**src/rtl/ltssm_link_ctrl.sv**
```systemverilog
`default_nettype none
// ============================================================================
// Module   : ltssm_link_ctrl
// Desc     : Joint Tx/Rx LTSSM substate controller between the per-direction
//            LTSSM engines (finish/goto handshakes) and the LPIF adapter
//            (state request/status). Covers Detect, Polling, Configuration,
//            L0 and Recovery, with per-substate timeout, lane-count clamping
//            and a saturating retrain counter.
// Options  : `define SPEED_CHANGE_EN adds the recSpeed substate and lets
//            Recovery raise GEN to the highest advertised rate <= MAXGEN.
//            Without it recSpeed is unreachable and GEN stays at 1.
// Revision : 1.0 - initial release
// ============================================================================
module ltssm_link_ctrl #(
    parameter int  DEVICETYPE     = 0,
    parameter int  MAXLANES       = 16,
    parameter int  MAXGEN         = 5,
    parameter int  TIMEOUT_CYCLES = 1000,
    parameter int  TIMER_W        = 20,
    localparam int LW             = $clog2(MAXLANES) + 1
) (
    input  logic          clk,
    input  logic          reset,
    input  logic [3:0]    lpifStateRequest,
    input  logic          finishTx,
    input  logic          finishRx,
    input  logic [3:0]    gotoTx,
    input  logic [3:0]    gotoRx,
    input  logic          forceDetect,
    input  logic [LW-1:0] numberOfDetectedLanesIn,
    input  logic          writeNumberOfDetectedLanes,
    input  logic [7:0]    rateIdIn,
    input  logic          writeRateId,
    output logic          linkUp,
    output logic [2:0]    GEN,
    output logic [3:0]    lpifStateStatus,
    output logic [3:0]    substateTx,
    output logic [3:0]    substateRx,
    output logic [LW-1:0] numberOfDetectedLanesOut,
    output logic          timeoutEvent,
    output logic [7:0]    recoveryCount
);

    // Substate encodings
    localparam logic [3:0] c_DETECT_QUIET    = 4'd0;
    localparam logic [3:0] c_DETECT_ACTIVE   = 4'd1;
    localparam logic [3:0] c_POLL_ACTIVE     = 4'd2;
    localparam logic [3:0] c_POLL_CONFIG     = 4'd3;
    localparam logic [3:0] c_CFG_LW_START    = 4'd4;
    localparam logic [3:0] c_CFG_LW_ACCEPT   = 4'd5;
    localparam logic [3:0] c_CFG_LN_WAIT     = 4'd6;
    localparam logic [3:0] c_CFG_LN_ACCEPT   = 4'd7;
    localparam logic [3:0] c_CFG_COMPLETE    = 4'd8;
    localparam logic [3:0] c_CFG_IDLE        = 4'd9;
    localparam logic [3:0] c_L0              = 4'd10;
    localparam logic [3:0] c_REC_RCVR_LOCK   = 4'd11;
    localparam logic [3:0] c_REC_RCVR_CFG    = 4'd12;
    localparam logic [3:0] c_REC_IDLE        = 4'd13;
    localparam logic [3:0] c_REC_SPEED       = 4'd14;

    // LPIF request / status encodings
    localparam logic [3:0] c_LPIF_RESET      = 4'd0;
    localparam logic [3:0] c_LPIF_ACTIVE     = 4'd1;
    localparam logic [3:0] c_LPIF_RETRAIN    = 4'd2;

    localparam logic [2:0] c_GEN1            = 3'd1;
    localparam logic [TIMER_W-1:0] c_TIMER_LAST = TIMER_W'(TIMEOUT_CYCLES - 1);
    localparam logic [LW-1:0]      c_MAX_LANES  = LW'(MAXLANES);

    logic [3:0]         r_substate;
    logic [3:0]         w_nextSubstate;
    logic [3:0]         r_status;
    logic [3:0]         w_nextStatus;
    logic               r_linkUp;
    logic               w_nextLinkUp;
    logic [2:0]         r_gen;
    logic [2:0]         w_nextGen;
    logic               r_timeoutEvent;
    logic               w_nextTimeoutEvent;
    logic [7:0]         r_recoveryCount;
    logic [7:0]         w_nextRecoveryCount;
    logic [TIMER_W-1:0] r_timer;
    logic [TIMER_W-1:0] w_nextTimer;
    logic [LW-1:0]      r_lanes;
    logic [LW-1:0]      w_lanesClamped;
    logic [7:0]         r_rateId;

    logic [3:0]         w_seqNext;
    logic               w_txSeq;
    logic               w_rxSeq;
    logic               w_bothSeq;
    logic               w_bothGotoL0;
    logic               w_fallbackHit;
    logic               w_timeoutHit;

    // Handshake decode: "Seq" means the engine asks for the next linear substate
    assign w_seqNext     = r_substate + 4'd1;
    assign w_txSeq       = finishTx && (gotoTx == w_seqNext);
    assign w_rxSeq       = finishRx && (gotoRx == w_seqNext);
    assign w_bothSeq     = w_txSeq && w_rxSeq;
    assign w_bothGotoL0  = finishTx && finishRx && (gotoTx == c_L0) && (gotoRx == c_L0);

    // Either engine may bail out to detectQuiet anywhere except L0
    assign w_fallbackHit = (r_substate != c_L0) &&
                           ((finishTx && (gotoTx == c_DETECT_QUIET)) ||
                            (finishRx && (gotoRx == c_DETECT_QUIET)));
    assign w_timeoutHit  = (r_substate != c_L0) && (r_timer == c_TIMER_LAST);

`ifdef SPEED_CHANGE_EN
    logic [2:0] w_targetGen;
    logic       w_speedUp;
    logic       w_bothGotoRcvrLock;

    assign w_bothGotoRcvrLock = finishTx && finishRx &&
                                (gotoTx == c_REC_RCVR_LOCK) && (gotoRx == c_REC_RCVR_LOCK);
    assign w_speedUp          = (w_targetGen > r_gen);

    // Highest advertised generation that this instance supports (Gen1 if none)
    always_comb begin
        w_targetGen = c_GEN1;
        for (int k = 0; k < 8; k++) begin
            if (r_rateId[k] && ((k + 1) <= MAXGEN)) begin
                w_targetGen = 3'(k + 1);
            end
        end
    end
`else
    logic w_unusedSpeed;
    assign w_unusedSpeed = ^{r_rateId, 3'(MAXGEN)};
`endif

    // State register: substate, timer and all registered LPIF-facing outputs
    always_ff @(posedge clk or negedge reset) begin
        if (!reset) begin
            r_substate      <= c_DETECT_QUIET;
            r_status        <= c_LPIF_RESET;
            r_linkUp        <= 1'b0;
            r_gen           <= c_GEN1;
            r_timeoutEvent  <= 1'b0;
            r_recoveryCount <= 8'd0;
            r_timer         <= '0;
        end else begin
            r_substate      <= w_nextSubstate;
            r_status        <= w_nextStatus;
            r_linkUp        <= w_nextLinkUp;
            r_gen           <= w_nextGen;
            r_timeoutEvent  <= w_nextTimeoutEvent;
            r_recoveryCount <= w_nextRecoveryCount;
            r_timer         <= w_nextTimer;
        end
    end

    // Next-state: forceDetect > fallback > timeout > advance; timer follows substate
    always_comb begin
        w_nextSubstate = r_substate;
        if (forceDetect || w_fallbackHit || w_timeoutHit) begin
            w_nextSubstate = c_DETECT_QUIET;
        end else begin
            case (r_substate)
                c_DETECT_QUIET, c_DETECT_ACTIVE, c_POLL_ACTIVE, c_POLL_CONFIG,
                c_CFG_COMPLETE, c_REC_RCVR_LOCK: begin
                    if (w_bothSeq) w_nextSubstate = w_seqNext;
                end
                // Lane-number negotiation is driven by the receiver alone
                c_CFG_LW_START, c_CFG_LN_WAIT, c_CFG_LN_ACCEPT: begin
                    if (w_rxSeq) w_nextSubstate = w_seqNext;
                end
                // A downstream port proceeds as soon as its transmitter is done
                c_CFG_LW_ACCEPT: begin
                    if ((DEVICETYPE == 0) ? w_txSeq : w_bothSeq) w_nextSubstate = w_seqNext;
                end
                // linkUp is raised here first; L0 is entered only once LPIF asks
                c_CFG_IDLE: begin
                    if (r_linkUp && (lpifStateRequest == c_LPIF_ACTIVE)) w_nextSubstate = c_L0;
                end
                c_L0: begin
                    if (lpifStateRequest == c_LPIF_RESET) begin
                        w_nextSubstate = c_DETECT_QUIET;
                    end else if (lpifStateRequest == c_LPIF_RETRAIN) begin
                        w_nextSubstate = c_REC_RCVR_LOCK;
                    end
                end
                c_REC_RCVR_CFG: begin
                    if (w_bothSeq) begin
`ifdef SPEED_CHANGE_EN
                        w_nextSubstate = w_speedUp ? c_REC_SPEED : c_REC_IDLE;
`else
                        w_nextSubstate = c_REC_IDLE;
`endif
                    end
                end
                c_REC_IDLE: begin
                    if (w_bothGotoL0) w_nextSubstate = c_L0;
                end
`ifdef SPEED_CHANGE_EN
                c_REC_SPEED: begin
                    if (w_bothGotoRcvrLock) w_nextSubstate = c_REC_RCVR_LOCK;
                end
`endif
                default: w_nextSubstate = c_DETECT_QUIET;
            endcase
        end

        // The timer is frozen in L0 and restarts whenever the substate is re-entered
        if (forceDetect || w_fallbackHit || w_timeoutHit ||
            (w_nextSubstate != r_substate) || (r_substate == c_L0)) begin
            w_nextTimer = '0;
        end else begin
            w_nextTimer = r_timer + 1'b1;
        end
    end

    // Output logic: LPIF status, linkUp, GEN, retrain count and timeout pulse
    always_comb begin
        w_nextStatus        = r_status;
        w_nextLinkUp        = r_linkUp;
        w_nextGen           = r_gen;
        w_nextRecoveryCount = r_recoveryCount;
        w_nextTimeoutEvent  = 1'b0;
        if (forceDetect) begin
            w_nextStatus = c_LPIF_RESET;
            w_nextLinkUp = 1'b0;
            w_nextGen    = c_GEN1;
        end else if (w_fallbackHit || w_timeoutHit) begin
            w_nextStatus       = c_LPIF_RESET;
            w_nextLinkUp       = 1'b0;
            w_nextTimeoutEvent = w_timeoutHit && !w_fallbackHit;
        end else begin
            case (r_substate)
                c_CFG_IDLE: begin
                    if (w_bothGotoL0) w_nextLinkUp = 1'b1;
                    if (w_nextSubstate == c_L0) w_nextStatus = c_LPIF_ACTIVE;
                end
                c_L0: begin
                    if (w_nextSubstate == c_DETECT_QUIET) begin
                        w_nextStatus = c_LPIF_RESET;
                        w_nextLinkUp = 1'b0;
                    end else if (w_nextSubstate == c_REC_RCVR_LOCK) begin
                        w_nextStatus = c_LPIF_RETRAIN;
                    end
                end
                c_REC_IDLE: begin
                    if (w_nextSubstate == c_L0) begin
                        w_nextStatus = c_LPIF_ACTIVE;
                        if (r_recoveryCount != 8'hFF) w_nextRecoveryCount = r_recoveryCount + 8'd1;
                    end
                end
`ifdef SPEED_CHANGE_EN
                c_REC_SPEED: begin
                    if (w_nextSubstate == c_REC_RCVR_LOCK) w_nextGen = w_targetGen;
                end
`endif
                default: ;
            endcase
        end
    end

    // Lane count and advertised-rate registers load in any substate
    assign w_lanesClamped = (numberOfDetectedLanesIn > c_MAX_LANES) ? c_MAX_LANES
                                                                    : numberOfDetectedLanesIn;

    always_ff @(posedge clk or negedge reset) begin
        if (!reset) begin
            r_lanes  <= '0;
            r_rateId <= 8'd0;
        end else begin
            if (writeNumberOfDetectedLanes) r_lanes <= w_lanesClamped;
            if (writeRateId) r_rateId <= rateIdIn;
        end
    end

    assign linkUp                   = r_linkUp;
    assign GEN                      = r_gen;
    assign lpifStateStatus          = r_status;
    assign substateTx               = r_substate;
    assign substateRx               = r_substate;
    assign numberOfDetectedLanesOut = r_lanes;
    assign timeoutEvent             = r_timeoutEvent;
    assign recoveryCount            = r_recoveryCount;

endmodule
`default_nettype wire

```
**config.mk**
```make
export PLATFORM = ihp-sg13g2
export DESIGN_NAME = ltssm_link_ctrl
export DESIGN_NICKNAME = d
export VERILOG_FILES = /design/src/rtl/ltssm_link_ctrl.sv
export SDC_FILE = /design/constraint.sdc
export NUM_CORES = 1
export LEC_CHECK = 0
export BUFFER_PORTS_ARGS = -buffer_cell sg13g2_buf_2
export CAP_MARGIN = 20
export CORE_MARGIN = 20
export CORE_UTILIZATION = 45
export DETAILED_ROUTE_END_ITERATION = 12
export PLACE_DENSITY = 0.68
export REMOVE_ABC_BUFFERS = 1
export SLEW_MARGIN = 20
export SYNTH_ARGS = -nofsm -noshare
export SYNTH_HDL_FRONTEND = slang
export SYNTH_SLANG_ARGS = --single-unit
```
**constraint.sdc**
```tcl
create_clock -name clk -period 5.1 [get_ports clk]
set_clock_uncertainty 0.15 [all_clocks]
set_input_delay 0.765 -clock clk [delete_from_list [all_inputs] [get_ports clk]]
set_output_delay 0.765 -clock clk [all_outputs]
set_load 0.01 [all_outputs]
```
**ihp-sg13g2_excerpts/config.mk**
```make
# Excerpt of ihp-sg13g2/config.mk
# The design's config.mk overrides what is set with ?=.
export DONT_USE_CELLS += \
sg13g2_lgcp_1 \
sg13g2_sighold \
sg13g2_slgcp_1 \
sg13g2_dfrbp_2
export IO_PLACER_V ?= Metal2
export IO_PLACER_H ?= Metal3
export CORE_MARGIN ?= 17.5
export PLACE_DENSITY ?= 0.65
export MIN_ROUTING_LAYER    ?= Metal2
export MAX_ROUTING_LAYER    ?= Metal5
```
**ihp-sg13g2_excerpts/tech.lef**
```lef
# Excerpt of ihp-sg13g2/lef/sg13g2_tech.lef
LAYER Metal1
  TYPE ROUTING ;
  DIRECTION HORIZONTAL ;
  PITCH 0.42 ;
  WIDTH 0.16 ;
END Metal1
LAYER Metal2
  TYPE ROUTING ;
  DIRECTION VERTICAL ;
  PITCH 0.48 ;
  WIDTH 0.20 ;
END Metal2
LAYER Metal3
  TYPE ROUTING ;
  DIRECTION HORIZONTAL ;
  PITCH 0.42 ;
  WIDTH 0.20 ;
END Metal3
LAYER Metal4
  TYPE ROUTING ;
  DIRECTION VERTICAL ;
  PITCH 0.48 ;
  WIDTH 0.20 ;
END Metal4
LAYER Metal5
  TYPE ROUTING ;
  DIRECTION HORIZONTAL ;
  PITCH 0.42 ;
  WIDTH 0.20 ;
END Metal5
# Excerpt of ihp-sg13g2/lef/sg13g2_stdcell.lef
SITE CoreSite
  CLASS CORE ;
  SIZE 0.48 BY 3.78 ;
END CoreSite
```
**ihp-sg13g2_excerpts/setRC.tcl**
```tcl
# Excerpt of ihp-sg13g2/setRC.tcl
# Resistance in kohm and capacitance in pF, per um of wire. Final timing uses extracted values instead.
set_layer_rc -layer Metal2 -resistance 2.53519E-03 -capacitance 1.69121E-04
set_layer_rc -layer Metal3 -resistance 1.54329E-03 -capacitance 1.82832E-04
set_layer_rc -layer Metal4 -resistance 6.31424E-04 -capacitance 1.66454E-04
set_layer_rc -layer Metal5 -resistance 6.84051E-04 -capacitance 8.57431E-05
set_wire_rc -signal -resistance 2.07259E-03 -capacitance 1.73072E-04
set_wire_rc -clock -resistance 2.48603E-03 -capacitance 1.44812E-04
```
**ihp-sg13g2_excerpts/cells.lib**
```liberty
/* An excerpt, not the whole library; the values are those that the flow read. It holds, for a
   selection of cell families, the type with the most instances after synthesis of run 1. Some cells
   of the worst setup path after layout of run 1 are included. Delay tables are given for some arcs
   of that path, cut to the rows and columns near its slews and loads. Where several tables fit an
   arc's edges, the slowest sets its delay; tables that set no delay on this path are left out. The
   other tables are samples, cut to their first index points. Everything else is left out. */
/* ihp-sg13g2/lib/sg13g2_stdcell_typ_1p20V_25C.lib */
library (sg13g2_stdcell_typ_1p20V_25C) {
  delay_model : table_lookup;
  capacitive_load_unit (1,pf);
  leakage_power_unit : "1pW";
  time_unit : "1ns";
  voltage_unit : "1V";
  nom_temperature : 25;
  nom_voltage : 1.2;
  operating_conditions (sg13g2_stdcell_typ_1p20V_25C) {
    process : 1;
    temperature : 25;
    voltage : 1.2;
  }
  power_lut_template (POWER_7x7ds1) {
    variable_1 : input_transition_time;
    variable_2 : total_output_net_capacitance;
  }
  lu_table_template (TIMING_DELAY_7x7ds1) {
    variable_1 : input_net_transition;
    variable_2 : total_output_net_capacitance;
  }
  power_lut_template (passive_POWER_7x1ds1) {
    variable_1 : input_transition_time;
  }
  cell (sg13g2_a21oi_2) {
    area : 14.5152;
    pin (Y) {
      direction : "output";
      function : "!((A1*A2)+B1)";
      max_capacitance : 0.6;
      timing () {
        related_pin : "A2";
        timing_sense : negative_unate;
        timing_type : combinational;
        cell_rise (TIMING_DELAY_7x7ds1) {
          index_1 ("0.0186, 0.0966");
          index_2 ("0.001, 0.0468, 0.078");
          values ( \
            "0.0509954, 0.185723, 0.276053", \
            "0.0785486, 0.218856, 0.309313" \
          );
        }
      }
    }
    pin (A1) {
      direction : "input";
      capacitance : 0.00581304;
    }
    pin (A2) {
      direction : "input";
      capacitance : 0.00608028;
    }
    pin (B1) {
      direction : "input";
      capacitance : 0.00564011;
    }
  }
  cell (sg13g2_and2_1) {
    area : 9.072;
    cell_leakage_power : 137.61;
    pin (X) {
      direction : "output";
      function : "(A*B)";
      max_capacitance : 0.3;
    }
    pin (A) {
      direction : "input";
      capacitance : 0.00254256;
    }
    pin (B) {
      direction : "input";
      capacitance : 0.00253612;
    }
  }
  cell (sg13g2_dfrbpq_1) {
    area : 48.9888;
    cell_leakage_power : 510.516;
    pin (Q) {
      direction : "output";
      function : "IQ";
      max_capacitance : 0.3;
    }
    pin (CLK) {
      direction : "input";
      capacitance : 0.00276968;
      internal_power () {
        rise_power (passive_POWER_7x1ds1) {
          index_1 ("0.0186, 0.0966");
          values ( \
            "0.0110468, 0.0106605" \
          );
        }
      }
    }
    pin (D) {
      direction : "input";
      capacitance : 0.00141962;
    }
    pin (RESET_B) {
      direction : "input";
      capacitance : 0.00508666;
    }
    ff (IQ,IQN) {
      clear : "RESET_B'";
      clocked_on : "CLK";
      next_state : "D";
    }
  }
  cell (sg13g2_mux2_1) {
    area : 18.144;
    pin (X) {
      direction : "output";
      function : "(!S*A0)+(S*A1)";
      max_capacitance : 0.3;
      timing () {
        related_pin : "S";
        timing_sense : negative_unate;
        timing_type : combinational;
        when : "(A0 * !A1)";
        cell_fall (TIMING_DELAY_7x7ds1) {
          index_1 ("0.174, 0.3294");
          index_2 ("0.001, 0.0234");
          values ( \
            "0.193266, 0.259153", \
            "0.223782, 0.289763" \
          );
        }
      }
    }
    pin (A0) {
      direction : "input";
      capacitance : 0.00278055;
    }
    pin (A1) {
      direction : "input";
      capacitance : 0.00288461;
    }
    pin (S) {
      direction : "input";
      capacitance : 0.00505031;
    }
  }
  cell (sg13g2_nand2_1) {
    area : 7.2576;
    cell_leakage_power : 81.2456;
    pin (Y) {
      direction : "output";
      function : "!(A*B)";
      max_capacitance : 0.3;
    }
    pin (A) {
      direction : "input";
      capacitance : 0.00288593;
    }
    pin (B) {
      direction : "input";
      capacitance : 0.00297812;
    }
  }
  cell (sg13g2_nor4_1) {
    area : 10.8864;
    pin (Y) {
      direction : "output";
      function : "!(A+B+C+D)";
      max_capacitance : 0.3;
      timing () {
        related_pin : "C";
        timing_sense : negative_unate;
        timing_type : combinational;
        cell_fall (TIMING_DELAY_7x7ds1) {
          index_1 ("0.0186, 0.0966, 0.174, 0.3294");
          index_2 ("0.001, 0.0234");
          values ( \
            "0.0292068, 0.0805655", \
            "0.0591846, 0.127837", \
            "0.0762581, 0.164032", \
            "0.0988753, 0.218884" \
          );
        }
      }
    }
    pin (A) {
      direction : "input";
      capacitance : 0.00298675;
    }
    pin (B) {
      direction : "input";
      capacitance : 0.003003;
    }
    pin (C) {
      direction : "input";
      capacitance : 0.00297233;
    }
    pin (D) {
      direction : "input";
      capacitance : 0.00283259;
    }
  }
  cell (sg13g2_or4_1) {
    area : 14.5152;
    pin (X) {
      direction : "output";
      function : "(A+B+C+D)";
      max_capacitance : 0.3;
      timing () {
        related_pin : "A";
        timing_sense : positive_unate;
        timing_type : combinational;
        cell_fall (TIMING_DELAY_7x7ds1) {
          index_1 ("0.0186, 0.0966, 0.174");
          index_2 ("0.001, 0.0234");
          values ( \
            "0.186325, 0.273292", \
            "0.21251, 0.299456", \
            "0.231399, 0.318971" \
          );
        }
      }
    }
    pin (A) {
      direction : "input";
      capacitance : 0.00258785;
    }
    pin (B) {
      direction : "input";
      capacitance : 0.00249715;
    }
    pin (C) {
      direction : "input";
      capacitance : 0.00246439;
    }
    pin (D) {
      direction : "input";
      capacitance : 0.00238229;
    }
  }
  cell (sg13g2_xnor2_1) {
    area : 14.5152;
    cell_leakage_power : 194.767;
    pin (Y) {
      direction : "output";
      function : "!(A^B)";
      max_capacitance : 0.3;
      internal_power () {
        related_pin : "B";
        rise_power (POWER_7x7ds1) {
          index_1 ("0.0186, 0.0966");
          index_2 ("0.001, 0.0234, 0.039");
          values ( \
            "0.00795466, 0.0079216, 0.00774113", \
            "0.00761747, 0.00777512, 0.00773681" \
          );
        }
      }
    }
    pin (A) {
      direction : "input";
      capacitance : 0.00562179;
    }
    pin (B) {
      direction : "input";
      capacitance : 0.00508831;
    }
  }
}
```
-- Cells and area after synthesis of run 1, for the excerpt's cell types
- cells by type (cell type ; count ; total area (µm²)):
    dfrbpq_1 ; 41 ; 2008.5
    and2_1 ; 31 ; 281.2
    nand2_1 ; 22 ; 159.7
    xnor2_1 ; 21 ; 304.8
    mux2_1 ; 12 ; 217.7
    nor4_1 ; 8 ; 87.1
    or4_1 ; 3 ; 43.5
    a21oi_2 ; 1 ; 14.5
    types not in the excerpt (25) ; 165 ; 1581.9
    total ; 304 ; 4699.1

-- Slew, load and delay along the final worst setup path of run 1
Extracted parasitics: loads include the wires, and delays are computed at the effective capacitance, not at the whole load.
- kind: in2reg
- input arrival: 0.7650 ns
- arcs (cell type ; timing arc ; transitions ; input wire delay (ns) ; input slew (ns) ; fanout ; load capacitance (pF) ; arc delay (ns) ; output arrival (ns)):
    buf_2 ; A to X ; rise to rise ; 0.0000 ; 0.0001 ; 6 ; 0.0274 ; 0.0871 ; 0.8522
    xor2_1 ; B to X ; rise to rise ; 0.0005 ; 0.0646 ; 4 ; 0.0226 ; 0.2184 ; 1.0710
    mux2_1 ; S to X ; rise to fall ; 0.0004 ; 0.2126 ; 2 ; 0.0110 ; 0.2303 ; 1.3017
    a21oi_2 ; A2 to Y ; fall to rise ; 0.0001 ; 0.0570 ; 5 ; 0.0272 ; 0.1430 ; 1.4448
    nor4_1 ; C to Y ; rise to fall ; 0.0005 ; 0.1389 ; 1 ; 0.0048 ; 0.0820 ; 1.5273
    or4_1 ; A to X ; fall to fall ; 0.0000 ; 0.0512 ; 3 ; 0.0116 ; 0.2382 ; 1.7655
    or3_1 ; B to X ; fall to fall ; 0.0001 ; 0.0682 ; 1 ; 0.0045 ; 0.1579 ; 1.9235
    a221oi_1 ; A2 to Y ; fall to rise ; 0.0000 ; 0.0394 ; 6 ; 0.0252 ; 0.3424 ; 2.2659
    buf_1 ; A to X ; rise to rise ; 0.0006 ; 0.3672 ; 8 ; 0.0295 ; 0.2251 ; 2.4916
    nor2b_1 ; B_N to Y ; rise to rise ; 0.0004 ; 0.1280 ; 1 ; 0.0028 ; 0.1249 ; 2.6170
- arrival: 2.6170 ns
- data required time: 5.0492 ns
- path slack: 2.4322 ns

==> run_results.csv, run 1 <==
group,metric,value,unit
global_route,gr-usage-all-layers,5.929,%
synthesis,synth-seq-cells,41,
route,postRouteAntennaNets,0,
route,drc_errors,0,
setup_path,path_cells,"buf_2, xor2_1, mux2_1, a21oi_2, nor4_1, or4_1, or3_1, a221oi_1, buf_1, nor2b_1",
route,vias,2216,
global_route,overflow,0,
cells_and_area,final_nets,397,
synthesis,syn_area,4699,um2
global_route,antenna_found_initial,0,
route,drt_iter0_drc,141,
setup_path,required,5.05,ns
cells_and_area,layout_common_cells,"buf_2 (47), dfrbpq_1 (41), and2_1 (31)",
placed_design,dpl_cell_area,5131,um2
route,routed_wl,8461,um
pwr,ir_drop,1.645,mV
setup_path,cp_num_buf_inv,2,
clocking,clk_pin_slew,0.04,ns
route,wl_per_cell,22.87,um
route,vias_per_cell,5.989,
timing,fmax,0.3748,GHz
setup_path,crit_fanout,8,
clocking,ctsRootBufferMaster,"buf_4",
placed_design,dpl_worst_slack,2.172,ns
clocking,cts.sink_count,41,
timing,rsz0062_at_grt,"no",
synthesis,syn_avg_cell_area,15.46,um2
cells_and_area,layout-drive-gt1-share,15.95,%
status,status,"complete, no violations",
setup_path,setup.worst_path.class,"input port to flip-flop",
die,nWellTaps,0,
setup_path,end_kind,"flip-flop",
cells_and_area,syn_to_final_growth,12.78,%
setup_path,cp_top_family,"simple AND/OR/NAND/NOR gates",
die,io_pins,62,
cells_and_area,diodes,0,
placed_design,gp_congestion,0.5093,
die,start_util,46.99,%
die,die_width,142.2,um
die,coreArea,10000,um2
pwr,leakage,315.4,nW
clocking,cts_hold_buf,0,
timing,hold_viol,0,
setup_path,crit_arrival,2.62,ns
clocking,cts_setup_buffers,0,
synthesis,synthFlopType,"dfrbpq_1",
global_route,grt_pass1_vias,2277,
clocking,insertion_delay,0.22,ns
global_route,grt_pass1_wl,13590,um
global_route,grt_max_degree,9,
timing,setup_violations,0,
synthesis,yosysSeqAreaShare,42.74,%
route,drt_pre_antenna_iters,4,
clocking,cts_resized,0,
timing,fin_setup_tns,0,ns
clocking,clockBufferDepth,2,
hold_path,min_path_type,"flip-flop to flip-flop",
synthesis,ys_warn_count,1,
setup_path,cp_slowest_cell,"a221oi_1",
clocking,cts_tree,"done",
pwr,power_density,117.8,nW/um2
timing,slew_headroom,85.35,%
clocking,h-tree-depth,3,
placed_design,hpwl,6750,um
die,rows,26,
synthesis,synth_cells,304,
timing,fin_ws,2.432,ns
placed_design,numPortBuffers,47,
cells_and_area,final_common_cell,"buf_2",
die,dieArea,20220,um2
clocking,cts_made_buffers,9,
timing,drv_slew,0,
run,cap_violations,0,
timing,worst_pin_slew,0.3672,ns
cells_and_area,nFillCells,585,
synthesis,synthDistinctLibCells,33,
cells_and_area,design_area,5300,um2
timing,drv_fanout,0,
timing,fin_crit,2.668,ns
die,fp.dieH,142.2,um
timing,post-route-period-util,52.31,%
setup_path,slowest_delay,0.34,ns
setup_path,start_kind,"input port",
## registers in the layout, indices dropped and copies added, names as in the netlist
| signal | cells |
|---|---|
| numberOfDetectedLanesOut | 5 |
| r_timer | 20 |
| timeoutEvent | 1 |
| linkUp | 1 |
| substateRx | 4 |
| recoveryCount | 8 |
| lpifStateStatus | 2 |
## routing by layer
layer / part of all wire (%) / up-vias / wire length, um / global-route usage (%)
Metal4: 1.5 / 0 / 128 / 0
Metal5: 0 / - / 0 / 0
Metal1: - / 1188 / - / -
Metal3: 43 / 32 / 3659 / 8.968
Metal2: 55 / 996 / 4672 / 15.56
## cell usage after synthesis, types with 9 or more instances
cell type	n	area share (%)
nand2b_1	9	1.7
nand3_1	11	2.1
xnor2_1	21	6.5
inv_1	10	1.2
nor2b_1	21	4.1
buf_1	13	2.0
and2_1	31	6.0
nand4_1	13	3.0
o21ai_1	11	2.1
nor2_1	19	2.9
nand2_1	22	3.4
mux2_1	12	4.6
dfrbpq_1	41	43
## power breakdown
group | switching (W) | internal, W | total [W]
logic | 0.0000214 | 0.0000178 | 0.0000392
registers | 0.00000269 | 0.000440 | 0.000443
clock network | 0.0000730 | 0.0000689 | 0.000142
## path summary, 6_finish.rpt
kind | slack (ns) | to | from | cells after the start
max in group asynchronous | 3.70 | recoveryCount[4]$_DFFE_PN0P_ | reset | 3
worst min register to register | 0.14 | recoveryCount[3]$_DFFE_PN0P_ | recoveryCount[3]$_DFFE_PN0P_ | 1
worst max-delay path | 2.43 | r_timer[0]$_DFF_PN0_ | gotoRx[3] | 10
worst min-delay path | 0.14 | recoveryCount[3]$_DFFE_PN0P_ | recoveryCount[3]$_DFFE_PN0P_ | 1
min in group asynchronous | 0.59 | r_timer[15]$_DFF_PN0_ | reset | 1
worst max register to register | 2.63 | r_timer[0]$_DFF_PN0_ | substateRx[3]$_DFF_PN0_ | 10
## cell families after synthesis
group                     share of synthesized area (%)
AOI/OAI and AO/OA                                 7.331
xor gates and xnor gates                          8.958
other                                            0.3089
buffers and inverters                             4.440
muxes                                             4.633
DFF                                               42.74
and+or+nand+nor                                   31.58
## stage by stage
step,hold WS [ns],std cells,total power (W),utilization [%]
after floorplan,0.1252,288,0.0004671,-
after global routing,0.1605,370,0.0006457,52.99
after detailed placement,0.1345,354,0.0004877,51.31
final,0.1411,370,0.0006242,52.99
after CTS,0.1464,370,0.0006296,52.99
after global placement,0.1369,354,0.0004869,51.31
## area by class of cell
class / instances / area (um2) / area share [%]
Clock buffer: 9 / 130.6 / 2.465
Clock inverter: 7 / 38.10 / 0.7189
Inverter: 10 / 54.43 / 1.027
Multi-Input combinational cell: 232 / 2468 / 46.56
Sequential cell: 41 / 2009 / 37.90
Tie cell: 5 / 36.29 / 0.6847
Timing Repair Buffer: 66 / 564.3 / 10.65
Note: power is estimated with default switching activity, not from simulation.
==> run 2: changes to the inputs <==
--- a/config.mk
+++ b/config.mk
@@ -5,12 +5,13 @@
 export SDC_FILE = /design/constraint.sdc
 export NUM_CORES = 1
 export LEC_CHECK = 0
+export ABC_AREA = 1
 export BUFFER_PORTS_ARGS = -buffer_cell sg13g2_buf_2
 export CAP_MARGIN = 20
 export CORE_MARGIN = 20
 export CORE_UTILIZATION = 45
 export DETAILED_ROUTE_END_ITERATION = 12
-export PLACE_DENSITY = 0.68
+export PLACE_DENSITY = 0.71
 export REMOVE_ABC_BUFFERS = 1
 export SLEW_MARGIN = 20
 export SYNTH_ARGS = -nofsm -noshare
==> constraint.sdc (replaced) <==
create_clock -name clk -period 2.4 [get_ports clk]
set_clock_uncertainty 0.15 [all_clocks]
set_input_delay 0.36 -clock clk [delete_from_list [all_inputs] [get_ports clk]]
set_output_delay 0.36 -clock clk [all_outputs]
set_load 0.01 [all_outputs]
==> run 2 against run 1 <==
- combinational power is 82% higher
- total power grew 110%
- global-route usage down 0.39 points
- critical path type is now flip-flop to flip-flop
- count of clock-buffer cells in the layout stayed put
- final cell count up 14%
- sequential power up 110%
==> run_results.csv, run 2 <==
group,metric,value,unit
placed_design,numPortBuffers,47,
clocking,cts_made_buffers,9,
die,fp.dieH,142.7,um
cells_and_area,largest_reg_flops,20,
pwr,total_power,0.001311,W
synthesis,yosys.area.top_type,"dfrbpq_1",
synthesis,ys_warn_count,1,
clocking,cts.sink_count,41,
synthesis,synth_area_leaders,"dfrbpq_1 (42%), nand2_1 (10%), nor2_1 (7.7%)",
setup_path,r2r_cells,16,
global_route,grt_max_degree,9,
status,status,"complete, no violations",
global_route,overflow,0,
cells_and_area,design_area,5325,um2
route,wl_per_cell,19.38,um
synthesis,yosys.cell_count.top_type,"nand2_1",
run,cap_violations,0,
route,drc_errors,0,
synthesis,synth_comb_area_leader,"simple AND/OR/NAND/NOR gates",
route,vias_per_cell,5.430,
cells_and_area,largest_register,"r_timer",
clocking,insertion_delay,0.23,ns
synthesis,synthDistinctLibCells,28,
pwr,leakage,311.5,nW
clocking,clockBufferDepth,2,
timing,fin_crit,2.193,ns
timing,drv_fanout,0,
synthesis,synth_top_area_share,42.35,%
die,nWellTaps,0,
route,wl_metal2,4559,um
route,postRouteAntennaNets,0,
synthesis,netlist_top_cells_count,"nand2_1 (68), inv_1 (51), nor2_1 (50)",
synthesis,syn_avg_cell_area,13.29,um2
synthesis,synth_mux_area_share,0,%
setup_path,start_kind,"flip-flop",
route,drt_pre_antenna_iters,4,
global_route,antenna_found_initial,0,
synthesis,synth_cells,357,
timing,worst_pin_slew,0.2440,ns
pwr,power_density,246.1,nW/um2
route,wl_metal4,93,um
clocking,clk_pin_slew,0.04,ns
die,start_util,47.20,%
cells_and_area,layout_common_cells,"nand2_1 (68), inv_1 (58), nor2_1 (49)",
placed_design,hpwl,6729,um
synthesis,synth-seq-cells,41,
synthesis,synth_xor_area_share,4.897,%
cells_and_area,syn_to_final_growth,12.28,%
timing,hold_viol,0,
die,io_pins,62,
setup_path,end_kind,"flip-flop",
die,die_width,142.7,um
setup_path,required,2.34,ns
route,wl_metal3,3544,um
hold_path,min_path_type,"flip-flop to flip-flop",
die,coreArea,10050,um2
cells_and_area,final_util,53.00,%
clocking,ctsRootBufferMaster,"buf_4",
route,vias,2297,
timing,hold_ws,0.1352,ns
placed_design,gp_congestion,0.5090,
clocking,cts_tree,"done",
placed_design,dpl_cell_area,5151,um2
synthesis,yosysSeqAreaShare,42.35,%
timing,rsz0062_at_grt,"no",
cells_and_area,final_common_cell,"nand2_1",
synthesis,synthFlopType,"dfrbpq_1",
cells_and_area,layout-drive-gt1-share,21.28,%
die,dieArea,20350,um2
timing,fmax,0.4561,GHz
global_route,gr-usage-all-layers,5.542,%
clocking,cts_resized,0,
pwr,ir_drop,6.542,mV
cells_and_area,final_nets,450,
synthesis,syn_area,4743,um2
timing,drv_slew,0,
global_route,grt_pass1_wl,13000,um
hold_path,hold_depth,1,
timing,slew_headroom,90.27,%
timing,post-route-period-util,91.36,%
clocking,cts_hold_buf,0,
clocking,h-tree-depth,3,
setup_path,crit_arrival,2.13,ns
route,routed_wl,8197,um
timing,fin_setup_tns,0,ns
timing,setup_violations,0,
clocking,cts_setup_buffers,0,
cells_and_area,diodes,0,
synthesis,synth-compound-area-share,5.088,%
setup_path,crit_fanout,8,
die,rows,26,
route,drt_iter0_drc,86,
global_route,grt_pass1_vias,2323,
synthesis,synthSimpleGateAreaFrac,38.52,%
setup_path,setup.worst_path.class,"flip-flop to flip-flop",
==> run 2: changes by cell type after synthesis, sizes merged, moves of 8 or more <==
cell   change
nand2     +57
inv       +41
nor2      +33
and2      -30
nor3      +23
mux2      -12
nor2b     -12
nand3     +11
nand4     -10
xor2       -8
==> run 2: worst max-delay path: stages, from the launching register on <==
cell and delay, ns:
dfrbpq_1 0.22, buf_1 0.19, xnor2_1 0.16, nand2_1 0.07, nand2_1 0.06, nor2b_1 0.06, nand2_1 0.07, nor2_2 0.18
inv_1 0.08, a21oi_1 0.12, nand2_2 0.09, nor2b_2 0.06, nand2_1 0.06, nor2_2 0.11, nand2_2 0.09, buf_1 0.16
o21ai_1 0.13
==> run 2: cell families (layout without fill, tap and decap cells) <==
kind of cell	Yosys count	count (layout)
simple gates	207	207
compound gates	26	26
flops	41	41
other cells	2	5
xor+xnor	16	16
buf+inv	65	128
==> run 2: layer usage <==
layer   vias to the layer above  track usage [%]  share of wire (%)
Metal1                     1267                -                  -
Metal2                     1010            14.47                 56
Metal3                       20            8.428                 43
Metal4                        0                0                1.1
Metal5                        -                0                  0
==> run 2: area by class of cell <==
| class | count | area, um2 |
|---|---|---|
| flip-flops and latches | 41 | 2009 |
| tie cells | 5 | 36.29 |
| clock inverters | 7 | 38.10 |
| inverters | 51 | 277.6 |
| repair buffers | 61 | 529.8 |
| fillers | 619 | 4723 |
| clock buffers | 9 | 130.6 |
| multi-input cells | 249 | 2304 |
==> run 2: stage by stage <==
| stage | setup slack [ns] | cells |
|---|---|---|
| floorplan | 0.005786 | 346 |
| global placement | 0.2593 | 407 |
| detailed placement | 0.1993 | 407 |
| CTS | 0.1900 | 423 |
| global route | 0.0008666 | 423 |
| finish | 0.2074 | 423 |
==> run 2: final timing paths <==
path	startpoint	endpoint	slack [ns]
worst min register to register	r_timer[0]$_DFF_PN0_	r_timer[0]$_DFF_PN0_	0.14
max in group asynchronous	reset	recoveryCount[3]$_DFFE_PN0P_	1.45
worst max-delay path	substateRx[0]$_DFF_PN0_	recoveryCount[2]$_DFFE_PN0P_	0.21
worst max register to register	substateRx[0]$_DFF_PN0_	recoveryCount[2]$_DFFE_PN0P_	0.21
worst min-delay path	r_timer[0]$_DFF_PN0_	r_timer[0]$_DFF_PN0_	0.14
min in group asynchronous	reset	numberOfDetectedLanesOut[1]$_DFFE_PN0P_	0.17
==> run 2: where the power goes <==
group / switching [W] / internal, W
registers: 0.00000442 / 0.000931
logic: 0.0000429 / 0.0000285
clock network: 0.000157 / 0.000146
==> run 3: changes to the inputs <==
--- a/config.mk
+++ b/config.mk
@@ -10,7 +10,9 @@
 export CAP_MARGIN = 20
 export CORE_MARGIN = 20
 export CORE_UTILIZATION = 45
+export CTS_CLUSTER_SIZE = 8
 export DETAILED_ROUTE_END_ITERATION = 12
+export GPL_TIMING_DRIVEN = 0
 export PLACE_DENSITY = 0.71
 export REMOVE_ABC_BUFFERS = 1
 export SLEW_MARGIN = 20
==> run 3 against run 2 <==
- first-iteration DRC count grew 27%
- total power grew 0.24%
- count of clock-buffer cells in the layout is the same
- hold slack lost 0.0043 ns
- critical path type unchanged
- largest cell class unchanged
- design area grew 1.3%
- non-clock buffer count grew 6
- worst setup slack lost 0.079 ns
- flip-flop and latch count is the same
==> run_results.csv, run 3 (same netlist as run 2, synthesis figures left out) <==
group,metric,value,unit
status,status,"complete, no violations",
setup_path,cp_num_buf_inv,5,
clocking,ctsRootBufferMaster,"buf_4",
hold_path,min_path_type,"flip-flop to flip-flop",
route,vias_per_cell,5.413,
global_route,overflow,0,
placed_design,placedCellCount,408,
cells_and_area,final_nets,456,
timing,slew_headroom,90.30,%
pwr,clockPowerShare,23.2,%
setup_path,path_cells,"buf_2, inv_1, nand2_1, nand2_1, nand2_1, nand2_1, nor2b_1, nand2_1, nor2_2, buf_1, nor2_1, nor2_1, nor2_1, nand2_2, nand2_2, xnor2_1, nand3_1, buf_2, buf_2, nor3_2",
placed_design,numPortBuffers,47,
timing,drv_slew,0,
setup_path,crit_arrival,2.22,ns
timing,drv_fanout,0,
die,io_pins,62,
route,postRouteAntennaNets,0,
cells_and_area,multiInputGateArea,2308,um2
cells_and_area,fin_cells,429,
timing,setup_violations,0,
timing,hold_viol,0,
cells_and_area,largest_register,"r_timer",
cells_and_area,layout_common_cells,"nand2_1 (68), inv_1 (57), buf_2 (54)",
pwr,pwr-share-comb,5.6,%
global_route,grt_max_degree,9,
die,fp.dieH,142.7,um
cells_and_area,final_common_cell,"nand2_1",
route,vias,2322,
clocking,cts_tree,"done",
timing,post-route-period-util,94.66,%
timing,worst_pin_slew,0.2433,ns
cells_and_area,diodes,0,
cells_and_area,layout-drive-gt1-share,23.08,%
route,wl_metal3,3691,um
die,dieArea,20350,um2
die,rows,26,
global_route,antenna_found_initial,0,
die,coreArea,10050,um2
clocking,insertion_delay,0.23,ns
setup_path,end_kind,"flip-flop",
global_route,grt_pass1_wl,13530,um
pwr,leakage,309.4,nW
route,drt_pre_antenna_iters,4,
setup_path,required,2.35,ns
clocking,clk_pin_slew,0.04,ns
pwr,p_seq_share,71.2,%
setup_path,crit_cells,20,
clocking,cts.sink_count,41,
clocking,cts_hold_buf,0,
placed_design,gp_congestion,0.5086,
run,cap_violations,0,
global_route,gr-usage-all-layers,5.885,%
clocking,h-tree-depth,3,
die,nWellTaps,0,
hold_path,hold_depth,1,
route,wl_per_cell,19.90,um
pwr,ir_drop,4.217,mV
timing,fmax,0.4402,GHz
cells_and_area,syn_to_final_growth,13.70,%
die,die_width,142.7,um
cells_and_area,nFillCells,598,
die,start_util,47.20,%
placed_design,hpwl,6841,um
route,wl_metal4,169,um
setup_path,setup.worst_path.class,"flip-flop to flip-flop",
setup_path,cp_top_family,"simple AND/OR/NAND/NOR gates",
global_route,grt_pass1_vias,2361,
route,drc_errors,0,
route,routed_wl,8535,um
pwr,power.internal,0.001107,W
setup_path,crit_top_cell,"nand2_1",
cells_and_area,regArea,2009,um2
setup_path,crit_fanout,8,
route,wl_metal2,4674,um
timing,fin_crit,2.272,ns
setup_path,start_kind,"flip-flop",
pwr,swShare,15.70,%
route,drt_iter0_drc,109,
setup_path,cp_slowest_cell,"dfrbpq_1",
setup_path,r2r_cells,20,
clocking,cts_made_buffers,9,
clocking,clockBufferDepth,2,
setup_path,slowest_delay,0.22,ns
pwr,power_density,243.6,nW/um2
cells_and_area,largest_reg_flops,20,
pwr,p_sw,0.0002062,W
timing,fin_setup_tns,0,ns
[run 3: cell types whose count changed in the layout (fill, tap and decap cells not counted), sizes merged]
cell,delta
buf,+6
[run 3: layout make-up]
class / count / share of cell area [%]
clock buffers: 9 / 2.423
flip-flops and latches: 41 / 37.25
repair buffers: 67 / 10.97
inverters: 51 / 5.182
multi-input cells: 249 / 42.80
clock inverters: 7 / 0.7066
tie cells: 5 / 0.6729
[run 3: final timing paths]
path	to	startpoint	slack (ns)
setup / recovery	r_timer[19]$_DFF_PN0_	substateRx[1]$_DFF_PN0_	0.13
hold reg to reg	r_timer[0]$_DFF_PN0_	r_timer[0]$_DFF_PN0_	0.13
max in group asynchronous	linkUp$_DFFE_PN0P_	reset	1.47
hold / removal	r_timer[0]$_DFF_PN0_	r_timer[0]$_DFF_PN0_	0.13
min in group asynchronous	substateRx[2]$_DFF_PN0_	reset	0.29
setup reg to reg	r_timer[19]$_DFF_PN0_	substateRx[1]$_DFF_PN0_	0.13
[run 3: per-stage QoR]
step | util, % | setup WS, ns | instance area, um2 | hold slack (ns) | total power [W]
2_1_floorplan | - | 0.005786 | 4623 | 0.1090 | 0.0009795
4_1_cts | 53.05 | 0.02036 | 5331 | 0.1344 | 0.001324
3_5_place_dp | 51.34 | -0.007068 | 5158 | 0.1213 | 0.001021
3_3_place_gp | 50.25 | -0.5713 | 5049 | 0.1217 | 0.001014
5_1_grt | 53.67 | -0.04892 | 5392 | 0.1250 | 0.001364
6_report | 53.67 | 0.1283 | 5392 | 0.1309 | 0.001314
[run 3: metal layers]
layer   GRT usage (%)  up-vias  part of all wire (%)
Metal5              0        -                     0
Metal1              -     1282                     -
Metal3          9.117       47                    43
Metal4              0        0                   2.0
Metal2          15.14      993                    55
[run 3: power groups by stage]
stage	sequential, W	combinational (W)	clock, W
2_1_floorplan	0.000949	0.0000305	0
3_3_place_gp	0.000948	0.0000669	0
3_5_place_dp	0.000947	0.0000732	0
4_1_cts	0.000936	0.0000737	0.000315
5_1_grt	0.000935	0.0000827	0.000346
6_report	0.000936	0.0000735	0.000304
[run 3: repair_timing]
action,4_1_cts,5_1_grt
setup endpoints to repair,13,22
gates resized for setup,2,8
pin swaps,0,2
setup buffers,0,5
